--- config.mk ---
export PLATFORM = asap7
export DESIGN_NAME = key_event_detect
export DESIGN_NICKNAME = d
export VERILOG_FILES = /design/src/rtl/key_pkg.sv /design/src/rtl/key_channel.sv /design/src/rtl/key_event_detect.sv
export SDC_FILE = /design/constraint.sdc
export NUM_CORES = 1
export LEC_CHECK = 0
export ABC_AREA = 1
export BUFFER_PORTS_ARGS = -buffer_cell BUFx2_ASAP7_75t_R
export CAP_MARGIN = 20
export CORE_MARGIN = 1
export CORE_UTILIZATION = 55
export CORNER = TC
export DETAILED_ROUTE_END_ITERATION = 10
export PLACE_DENSITY = 0.8
export SYNTH_ARGS = -nofsm -noshare
export SYNTH_HDL_FRONTEND = slang
export SYNTH_SLANG_ARGS = --single-unit
export TNS_END_PERCENT = 1
--- constraint.sdc ---
# times in ps, capacitances in fF
create_clock -name sys_clk -period 1220 [get_ports sys_clk]
set_input_delay 122 -clock sys_clk [delete_from_list [all_inputs] [get_ports sys_clk]]
set_output_delay 122 -clock sys_clk [all_outputs]
set_load 0.5 [all_outputs]
--- src/rtl/key_pkg.sv ---
// key_pkg: shared types, default timing constants and sizing helper for the
// multi-channel key front end.
//   key_state_e       per-channel event FSM state (KEY_IDLE, KEY_PRESS, KEY_HOLD)
//   DEF_*_CYCLES      default timing at 50 MHz (20 ms debounce, 1 s long, 200 ms repeat)
//   hold_cnt_width()  width of the hold counter for a given long/repeat timing
package key_pkg;

    typedef enum logic [1:0] {
        KEY_IDLE  = 2'd0,
        KEY_PRESS = 2'd1,
        KEY_HOLD  = 2'd2
    } key_state_e;

    localparam int unsigned DEF_DEBOUNCE_CYCLES = 32'd1000000;
    localparam int unsigned DEF_LONG_CYCLES     = 32'd50000000;
    localparam int unsigned DEF_REPEAT_CYCLES   = 32'd10000000;

    // clog2(max(long, repeat, 1)) + 1; the extra bit keeps the compare values
    // representable even when a count is an exact power of two.
    function automatic int unsigned hold_cnt_width(input int unsigned long_c,
                                                   input int unsigned rep_c);
        int unsigned m;
        m = long_c;
        if (rep_c > m) m = rep_c;
        if (m < 32'd1) m = 32'd1;
        return $clog2(m) + 32'd1;
    endfunction

endpackage

--- src/rtl/key_channel.sv ---
// key_channel: one key channel -- two-flop synchroniser, debounce counter,
// IDLE/PRESS/HOLD event FSM and registered one-cycle event pulses.
// Ports:
//   sys_clk       in   system clock, rising edge
//   sys_rst       in   asynchronous reset, active-high
//   key_raw       in   raw key pin, asynchronous
//   pressed_lvl   out  debounced pressed level, 1 = pressed
//   pulse_down    out  1-cycle pulse on accepted press
//   pulse_up      out  1-cycle pulse on accepted release
//   pulse_long    out  1-cycle pulse when the hold reaches LONG_CYCLES
//   pulse_repeat  out  1-cycle pulse every REPEAT_CYCLES after pulse_long
module key_channel
    import key_pkg::*;
#(
    parameter bit          ACTIVE_LOW      = 1'b1,
    parameter int unsigned DEBOUNCE_CYCLES = DEF_DEBOUNCE_CYCLES,
    parameter int unsigned LONG_CYCLES     = DEF_LONG_CYCLES,
    parameter int unsigned REPEAT_CYCLES   = DEF_REPEAT_CYCLES
) (
    input  logic sys_clk,
    input  logic sys_rst,
    input  logic key_raw,
    output logic pressed_lvl,
    output logic pulse_down,
    output logic pulse_up,
    output logic pulse_long,
    output logic pulse_repeat
);

    localparam int unsigned DW = $clog2(DEBOUNCE_CYCLES) + 32'd1;
    localparam int unsigned HW = hold_cnt_width(LONG_CYCLES, REPEAT_CYCLES);

    localparam logic [DW-1:0] DEB_LAST  = DW'(DEBOUNCE_CYCLES - 32'd1);
    localparam logic [HW-1:0] LONG_LAST = HW'(LONG_CYCLES - 32'd1);
    localparam logic [HW-1:0] REP_LAST  =
        (REPEAT_CYCLES == 32'd0) ? '0 : HW'(REPEAT_CYCLES - 32'd1);
    localparam bit            REP_EN    = (REPEAT_CYCLES != 32'd0);

    // Pin level when the key is not pressed.
    localparam logic IDLE_LVL = ACTIVE_LOW;

    logic          sync_meta;
    logic          sync_out;
    logic          deb_lvl;
    logic [DW-1:0] deb_cnt;
    logic          pressed;

    key_state_e    state;
    logic [HW-1:0] hold_cnt;

    // Synchroniser and debounce: deb_lvl only follows sync_out after
    // DEBOUNCE_CYCLES consecutive mismatching edges.
    always_ff @(posedge sys_clk or posedge sys_rst) begin
        if (sys_rst) begin
            sync_meta <= IDLE_LVL;
            sync_out  <= IDLE_LVL;
            deb_lvl   <= IDLE_LVL;
            deb_cnt   <= '0;
        end else begin
            sync_meta <= key_raw;
            sync_out  <= sync_meta;
            if (sync_out == deb_lvl) begin
                deb_cnt <= '0;
            end else if (deb_cnt == DEB_LAST) begin
                deb_lvl <= ~deb_lvl;
                deb_cnt <= '0;
            end else begin
                deb_cnt <= deb_cnt + DW'(1);
            end
        end
    end

    assign pressed     = deb_lvl ^ ACTIVE_LOW;
    assign pressed_lvl = pressed;

    // Event FSM. Release is tested first so it wins over long/repeat.
    always_ff @(posedge sys_clk or posedge sys_rst) begin
        if (sys_rst) begin
            state        <= KEY_IDLE;
            hold_cnt     <= '0;
            pulse_down   <= 1'b0;
            pulse_up     <= 1'b0;
            pulse_long   <= 1'b0;
            pulse_repeat <= 1'b0;
        end else begin
            pulse_down   <= 1'b0;
            pulse_up     <= 1'b0;
            pulse_long   <= 1'b0;
            pulse_repeat <= 1'b0;
            unique case (state)
                KEY_IDLE: begin
                    if (pressed) begin
                        pulse_down <= 1'b1;
                        hold_cnt   <= '0;
                        state      <= KEY_PRESS;
                    end
                end
                KEY_PRESS: begin
                    if (!pressed) begin
                        pulse_up <= 1'b1;
                        state    <= KEY_IDLE;
                    end else if (hold_cnt == LONG_LAST) begin
                        pulse_long <= 1'b1;
                        hold_cnt   <= '0;
                        state      <= KEY_HOLD;
                    end else begin
                        hold_cnt <= hold_cnt + HW'(1);
                    end
                end
                KEY_HOLD: begin
                    if (!pressed) begin
                        pulse_up <= 1'b1;
                        state    <= KEY_IDLE;
                    end else if (REP_EN && hold_cnt == REP_LAST) begin
                        pulse_repeat <= 1'b1;
                        hold_cnt     <= '0;
                    end else if (REP_EN) begin
                        hold_cnt <= hold_cnt + HW'(1);
                    end
                    // With repeat disabled the counter is frozen so it can never wrap.
                end
                default: begin
                    state <= KEY_IDLE;
                end
            endcase
        end
    end

endmodule

--- src/rtl/key_event_detect.sv ---
// key_event_detect: multi-channel key front end. Each channel is synchronised,
// debounced and turned into press / release / long-press / auto-repeat pulses.
// Ports:
//   sys_clk     in   system clock, rising edge
//   sys_rst     in   asynchronous reset, active-high
//   key_i       in   raw key pins, asynchronous (NUM_KEYS)
//   key_level   out  debounced pressed level, 1 = pressed
//   key_down    out  1-cycle pulse on accepted press
//   key_up      out  1-cycle pulse on accepted release
//   key_long    out  1-cycle pulse when hold reaches LONG_CYCLES
//   key_repeat  out  1-cycle pulse every REPEAT_CYCLES after key_long while held
module key_event_detect
    import key_pkg::*;
#(
    parameter int unsigned NUM_KEYS        = 4,
    parameter bit          ACTIVE_LOW      = 1'b1,
    parameter int unsigned DEBOUNCE_CYCLES = DEF_DEBOUNCE_CYCLES,
    parameter int unsigned LONG_CYCLES     = DEF_LONG_CYCLES,
    parameter int unsigned REPEAT_CYCLES   = DEF_REPEAT_CYCLES
) (
    input  logic                sys_clk,
    input  logic                sys_rst,
    input  logic [NUM_KEYS-1:0] key_i,
    output logic [NUM_KEYS-1:0] key_level,
    output logic [NUM_KEYS-1:0] key_down,
    output logic [NUM_KEYS-1:0] key_up,
    output logic [NUM_KEYS-1:0] key_long,
    output logic [NUM_KEYS-1:0] key_repeat
);

    for (genvar i = 0; i < NUM_KEYS; i++) begin : g_ch
        key_channel #(
            .ACTIVE_LOW      (ACTIVE_LOW),
            .DEBOUNCE_CYCLES (DEBOUNCE_CYCLES),
            .LONG_CYCLES     (LONG_CYCLES),
            .REPEAT_CYCLES   (REPEAT_CYCLES)
        ) u_ch (
            .sys_clk      (sys_clk),
            .sys_rst      (sys_rst),
            .key_raw      (key_i[i]),
            .pressed_lvl  (key_level[i]),
            .pulse_down   (key_down[i]),
            .pulse_up     (key_up[i]),
            .pulse_long   (key_long[i]),
            .pulse_repeat (key_repeat[i])
        );
    end

endmodule

==> results of run 1 <==
-- layout make-up --
type / instances / share of cell area [%]
inverters: 233 / 4.57
clock inverters: 2 / 0.0706
multi-input cells: 1047 / 47.0
flip-flops and latches: 228 / 38.0
repair buffers: 27 / 1.08
well taps: 142 / 1.82
tie cells: 228 / 4.39
clock buffers: 44 / 3.00
-- per-layer routing --
metal	wire length, microns	part of all wire, %	track usage (%)	up-vias
M1	-	-	-	5201
M2	1340	40	22.1	7452
M3	1690	50	18.3	558
M4	250	7.4	1.65	62
M5	81	2.4	1.56	0
M6	0	0	0	0
M7	0	0	0	-
-- placed cells by master (no fill, tap or decap), types with 45 or more instances in the layout --
cell type	instances
NOR2x1_ASAP7_75t_R	241
DFFASRHQNx1_ASAP7_75t_R	228
TIEHIx1_ASAP7_75t_R	228
INVx1_ASAP7_75t_R	225
NAND2x1_ASAP7_75t_R	178
AND3x1_ASAP7_75t_R	137
AND2x2_ASAP7_75t_R	75
OAI21x1_ASAP7_75t_R	70
OA21x2_ASAP7_75t_R	45
-- synth_stat cells, types with 5 or more instances --
cell type	number	area [sq um]
AOI21x1_ASAP7_75t_R	25	2.92
AND2x2_ASAP7_75t_R	75	6.56
NOR2x1_ASAP7_75t_R	241	21.1
INVx1_ASAP7_75t_R	226	9.89
OAI21x1_ASAP7_75t_R	70	8.16
INVx2_ASAP7_75t_R	5	0.292
DFFASRHQNx1_ASAP7_75t_R	228	86.4
XOR2x2_ASAP7_75t_R	41	6.58
OR2x2_ASAP7_75t_R	8	0.700
BUFx2_ASAP7_75t_R	36	2.62
OR4x1_ASAP7_75t_R	17	1.74
NAND3x1_ASAP7_75t_R	35	5.61
AND4x1_ASAP7_75t_R	29	2.96
AND5x1_ASAP7_75t_R	9	1.05
AND3x1_ASAP7_75t_R	137	12.0
OA21x2_ASAP7_75t_R	45	4.59
OR3x1_ASAP7_75t_R	24	2.10
AO21x1_ASAP7_75t_R	38	3.32
NAND2x1_ASAP7_75t_R	178	15.6
NOR2x2_ASAP7_75t_R	9	1.31
NOR3x1_ASAP7_75t_R	41	6.58
BUFx3_ASAP7_75t_R	10	0.875
NAND2x2_ASAP7_75t_R	5	0.729
XNOR2x2_ASAP7_75t_R	9	1.44
-- flip-flops by register name, indices dropped and copies added, names as in the netlist --
name,cells
g_ch.u_ch.hold_cnt,108
g_ch.u_ch.deb_cnt,84
g_ch.u_ch.state,8
g_ch.u_ch.deb_lvl,4
g_ch.u_ch.pulse_down,4
g_ch.u_ch.pulse_long,4
g_ch.u_ch.pulse_repeat,4
g_ch.u_ch.pulse_up,4
g_ch.u_ch.sync_meta,4
g_ch.u_ch.sync_out,4
-- power by group through the flow --
stage	registers, mW	logic [mW]	clock network [mW]
floorplan	0.132	0.0131	0
global placement	0.132	0.0147	0
detailed placement	0.132	0.0148	0
CTS	0.129	0.0149	0.185
global route	0.129	0.0168	0.192
finish	0.129	0.0155	0.181
-- kinds of logic (layout without fill, tap and decap cells) --
| logic type | Yosys count | after routing | synth area share, % |
|---|---|---|---|
| compound gates | 185 | 185 | 9.69 |
| xor+xnor | 50 | 50 | 3.86 |
| buf+inv | 281 | 306 | 6.86 |
| flops | 228 | 228 | 41.6 |
| other cells | 1 | 228 | 0.0211 |
| simple gates | 812 | 812 | 37.9 |
-- through the flow --
stage	power [mW]	area [sq um]	hold slack (ps)
floorplan	0.145	218	46.6
global placement	0.147	220	47.2
detailed placement	0.147	220	48.2
CTS	0.328	227	15.9
global route	0.338	227	12.1
finish	0.326	227	21.8
-- final timing paths --
path | startpoint | endpoint | slack, ps
worst max-delay path | g_ch[2].u_ch.deb_lvl$_DFFE_PP1P_ | g_ch[2].u_ch.hold_cnt[23]$_DFFE_PP0P_ | 813
worst min-delay path | key_i[1] | g_ch[1].u_ch.sync_meta$_DFF_PP1_ | 22
worst max register to register | g_ch[2].u_ch.deb_lvl$_DFFE_PP1P_ | g_ch[2].u_ch.hold_cnt[23]$_DFFE_PP0P_ | 813
worst min register to register | g_ch[2].u_ch.sync_meta$_DFF_PP1_ | g_ch[2].u_ch.sync_out$_DFF_PP1_ | 45
max in group asynchronous | sys_rst | g_ch[0].u_ch.sync_out$_DFF_PP1_ | 906
min in group asynchronous | sys_rst | g_ch[3].u_ch.hold_cnt[2]$_DFFE_PP0P_ | 42
==> impl_metrics.yaml, run 1 <==
timing:
  setup_total_negative_slack_ps: 0
  minimum_setup_slack_in_the_final_design_ps: 813
  relSlewSlack_pct: 48.1
  setup_viol_count_final: 0
  min_period_over_period_pct: 33.4
  layout_min_cycle_time_ps: 407
  grt_setup_unrepaired: "no"
  worst_clock_skew_ps: 7.74
  report.final.hold_viol_count: 0
  drv_slew: 0
  tightestPinTransition_ps: 166
  fmaxAchievable_mhz: 2460
finish:
  antenna_cells: 0
  area_growth_syn_to_layout_pct: 9.47
  multi_input_area_sq_um: 107
  post_route_cells_drive_above_1_share_pct: 15.5
  layoutNonFillerInstCount: 1951
  combined_flip_flop_and_latch_cell_area_sq_um: 86.4
  nFillCells: 1954
  design.final.nets: 1799
  post_layout_util_pct: 61.2
placement:
  port_buffers: 25
  placed_instances: 1904
  dp_hpwl_microns: 2480
  gpl.final_weighted_congestion: 0.572
  place_ws_ps: 815
grt:
  globalRoute.totalOverflow: 0
  gr-usage-all-layers_pct: 8.93
  grt_pass1_vias: 12200
  grt_first_pass_wirelength_microns: 5640
  grt_max_degree: 186
worst_setup_path:
  data_arrival_time_at_the_worst_slack_endpoint_ps: 488
  cp_data_required_time_ps: 1301
  crit_fanout: 16
  crit_slowest_cell: "DFFASRHQNx1_ASAP7_75t_R"
  family_with_the_most_delay_on_the_worst_path: "buffers and inverters"
  critPathMostFrequentCell: "NOR2x1_ASAP7_75t_R"
  critical_path.endpoint_type: "flip-flop"
  reg2reg_depth: 8
  startpoint_type_of_the_worst_setup_path: "flip-flop"
  worst-setup-path-type: "flip-flop to flip-flop"
  cp.depth: 8
  path_buf_inv: 2
  critical_path.cell_chain: "INVx1 -> AO21x1 -> INVx2 -> NAND3x1 -> NOR2x1 -> NAND2x1 -> XNOR2x2 -> NOR2x1"
  crit_path_max_incr_delay_ps: 90
detailed_routing:
  drt_first_iter_violations: 295
  dr_total_vias: 13300
  drt-vias-per-instance: 6.80
  drt_drc_violations_left: 0
  routed_wire_length_per_instance_microns: 1.72
  routed_wirelength_microns: 3360
  final_antenna_net_count: 0
  drt-pass1-iter-count: 3
clocking:
  clk_root_buffer_cell: "BUFx4_ASAP7_75t_R"
  cts.path.max_buffers: 3
  clock_latency_ps: 102
  post-cts-setup-buffer-count: 0
  clk_slew_on_worst_s_h_paths_ps: 16
  cts_repair_resize_count: 0
  tritoncts.num_buffers: 28
  cts.htree.levels: 1
  clock_sink_count: 228
  cts_hold_fix_bufs: 0
  tritoncts: "done"
logic_synthesis:
  syn_area_per_cell_sq_um: 0.133
  synth_async_sr_flop_share_pct: 100
  unique_cell_type_count_in_the_yosys_netlist: 37
  yosysSeqAreaShare_pct: 41.6
  synth_ff_type: "DFFASRHQNx1_ASAP7_75t_R"
  post_synth_inst_count: 1557
  number_of_synthesized_register_bits: 228
  syn-cell-area_sq_um: 208
  ys_warn_count: 1
die:
  num_rows: 71
  dieArea_sq_um: 459
  die_h_microns: 21.4
  start_util_pct: 55.9
  fp.dieW_microns: 21.4
  ios: 26
  fp.coreArea_sq_um: 372
power_and_ir_drop:
  power.clock.fraction_pct: 55.7
  vdd.ir_drop.worst_mv: 0.726
  p_sw_uw: 89.7
  power.share.sequential_pct: 39.5
  power_density_nw_per_um2: 1430
  power.switching_fraction_pct: 27.5
  p_leak_nw: 165
  power.internal_uw: 236
  power_frac_comb_pct: 4.8
worst_hold_path:
  timing.hold.worst.class: "input pin to flip-flop"
  whs_path_depth: 1
run:
  timing.max_cap.violations: 0
status:
  run_status: "finished, final reports clean"
Note: power is estimated with default switching activity, not from simulation.
==> inputs of run 2 (changes only) <==
Clock period 1220 ps to 375 ps, I/O delays scaled along.
==> run 2 against run 1 <==
Critical path depth stayed put. Register-to-register slack worse by 760 ps. Count of clock-buffer cells in the layout is 1 higher. Via count is 1.7% higher. First-iteration DRC count is 28% lower. Core utilization is 0.88 points higher. Design area is 1.4% higher. Cell count is 2.1% higher. Clock power grew to 3.5 times the previous value. Sequential cell count stayed put. Setup slack worse by 760 ps. Largest cell class unchanged. Largest power group unchanged.
==> impl_metrics.yaml, run 2 (synthesis results as in run 1) <==
placement:
  dp_hpwl_microns: 2630
  gpl.final_weighted_congestion: 0.567
  port_buffers: 25
power_and_ir_drop:
  p_leak_nw: 169
  power.internal_uw: 803
  power.total_mw: 1.10
  power_density_nw_per_um2: 4780
  power.switching_fraction_pct: 27.2
  power.share.sequential_pct: 37.9
  power.clock.fraction_pct: 57.1
  power_frac_comb_pct: 5.0
  vdd.ir_drop.worst_mv: 2.59
  p_sw_uw: 300
finish:
  layout.cells.most_common: "NOR2x1_ASAP7_75t_R"
  largest_registers: "g_ch.u_ch.hold_cnt: 108 flops, g_ch.u_ch.deb_cnt: 84 flops, g_ch.u_ch.state: 8 flops"
  largest_register_ffs: 108
  max_flop_register: "g_ch.u_ch.hold_cnt"
  post_layout_util_pct: 62.0
  design.final.nets: 1837
  combined_flip_flop_and_latch_cell_area_sq_um: 86.4
  nFillCells: 1942
  multi_input_area_sq_um: 107
  post_route_cells_drive_above_1_share_pct: 17.4
  antenna_cells: 0
  layout_common_cells: "241 x NOR2x1_ASAP7_75t_R, 228 x DFFASRHQNx1_ASAP7_75t_R, 228 x TIEHIx1_ASAP7_75t_R"
  area_growth_syn_to_layout_pct: 11.0
die:
  fp.coreArea_sq_um: 372
  start_util_pct: 55.9
  num_rows: 71
  die_h_microns: 21.4
  dieArea_sq_um: 459
  ios: 26
  fp.dieW_microns: 21.4
detailed_routing:
  drt_drc_violations_left: 0
  topRoutingLayerUsed: "M5"
  m3_length_microns: 1820
  drt-pass1-iter-count: 4
  m2_wire_length_microns: 1280
  drt_first_iter_violations: 212
  dr_total_vias: 13500
  m4RoutedLength_microns: 268
  drt-vias-per-instance: 6.78
  routed_wire_length_per_instance_microns: 1.73
  final_antenna_net_count: 0
  routed_wirelength_microns: 3440
grt:
  globalRoute.totalOverflow: 0
  gr-usage-all-layers_pct: 9.23
  grt_max_degree: 79
  grt_pass1_vias: 12700
  grt_first_pass_wirelength_microns: 5820
timing:
  drv_slew: 0
  layout_min_cycle_time_ps: 323
  worst_clock_skew_ps: 7.26
  relSlewSlack_pct: 41.5
  grt_setup_unrepaired: "no"
  fmaxAchievable_mhz: 3090
  tightestPinTransition_ps: 187
  setup_total_negative_slack_ps: 0
  min_period_over_period_pct: 86.2
  setup_viol_count_final: 0
  hold-worst-slack_ps: 13.9
  report.final.hold_viol_count: 0
clocking:
  clk_root_buffer_cell: "BUFx4_ASAP7_75t_R"
  clk_slew_on_worst_s_h_paths_ps: 17
  cts.path.max_buffers: 3
  clock_latency_ps: 101
  cts.htree.levels: 1
  tritoncts: "done"
  post-cts-setup-buffer-count: 0
  tritoncts.num_buffers: 27
  cts_repair_resize_count: 0
  clock_sink_count: 228
worst_setup_path:
  family_with_the_most_delay_on_the_worst_path: "simple AND/OR/NAND/NOR gates"
  critical_path.cell_chain: "NOR2x1 -> NAND2x1 -> NOR3x1 -> NAND2x1 -> OAI21x1 -> NAND2x1 -> NOR2x2 -> NOR3x1"
  worst-setup-path-type: "flip-flop to flip-flop"
  startpoint_type_of_the_worst_setup_path: "flip-flop"
  crit_slowest_cell: "DFFASRHQNx1_ASAP7_75t_R"
  cp_data_required_time_ps: 453
  path_buf_inv: 0
  critical_path.endpoint_type: "flip-flop"
  data_arrival_time_at_the_worst_slack_endpoint_ps: 401
  crit_fanout: 13
  reg2reg_setup_slack_ps: 52
  critPathMostFrequentCell: "NAND2x1_ASAP7_75t_R"
  crit_path_max_incr_delay_ps: 81
run:
  timing.max_cap.violations: 0
worst_hold_path:
  timing.hold.worst.class: "input pin to asynchronous set/reset pin"
status:
  run_status: "finished, final reports clean"
-- run 2: changes by cell type in the layout (fill, tap and decap cells not counted), sizes merged --
cell / delta
INV: +1
BUF: +40
-- run 2: through the flow --
stage	setup WS, ps	instance area (sq um)	cells
2_1_floorplan	40.1	218	1784
3_3_place_gp	65.2	221	1920
3_5_place_dp	54.5	221	1920
4_1_cts	56.3	230	1989
5_1_grt	37.9	231	1992
6_report	51.7	231	1992
-- run 2: cell type report --
cell class / instances / share of cell area [%]
Clock buffer: 45 / 3.19
Clock inverter: 3 / 0.0948
Inverter: 233 / 4.51
Multi-Input combinational cell: 1047 / 46.4
Sequential cell: 228 / 37.5
Tap cell: 142 / 1.80
Tie cell: 228 / 4.33
Timing Repair Buffer: 66 / 2.22
-- run 2: power by group through the flow --
stage          Sequential [mW]  Clock, mW  Combinational [mW]
2_1_floorplan            0.429          0              0.0423
4_1_cts                  0.419      0.637              0.0536
5_1_grt                  0.418      0.663              0.0594
6_report                 0.419      0.630              0.0547
3_3_place_gp             0.429          0              0.0494
3_5_place_dp             0.429          0              0.0500
-- run 2: timing repair --
| action | 4_1_cts | 5_1_grt |
|---|---|---|
| endpoints found under the setup margin | 0 | 0 |
| endpoints found under the hold margin | 79 | 3 |
| hold buffers | 21 | 3 |
-- run 2: metal layers --
metal	up-vias	global-route usage (%)
M1	5279	-
M2	7563	21.4
M3	595	20.2
M4	68	1.59
M5	0	1.72
M6	0	0
M7	-	0
-- run 2: tightest hold or removal path, delay by kind of cell --
family / cells / cell delay [ps]
buffers and inverters: 5 / 100
-- run 2: final timing paths --
kind,depth (start not counted),from,end
setup / recovery,8,g_ch[0].u_ch.hold_cnt[13]$_DFFE_PP0P_,g_ch[0].u_ch.hold_cnt[12]$_DFFE_PP0P_
hold / removal,5,sys_rst,g_ch[3].u_ch.hold_cnt[1]$_DFFE_PP0P_
setup reg to reg,8,g_ch[0].u_ch.hold_cnt[13]$_DFFE_PP0P_,g_ch[0].u_ch.hold_cnt[12]$_DFFE_PP0P_
hold reg to reg,1,g_ch[2].u_ch.sync_meta$_DFF_PP1_,g_ch[2].u_ch.sync_out$_DFF_PP1_
max in group asynchronous,6,sys_rst,g_ch[0].u_ch.hold_cnt[0]$_DFFE_PP0P_
min in group sys_clk,6,key_i[0],g_ch[0].u_ch.sync_meta$_DFF_PP1_
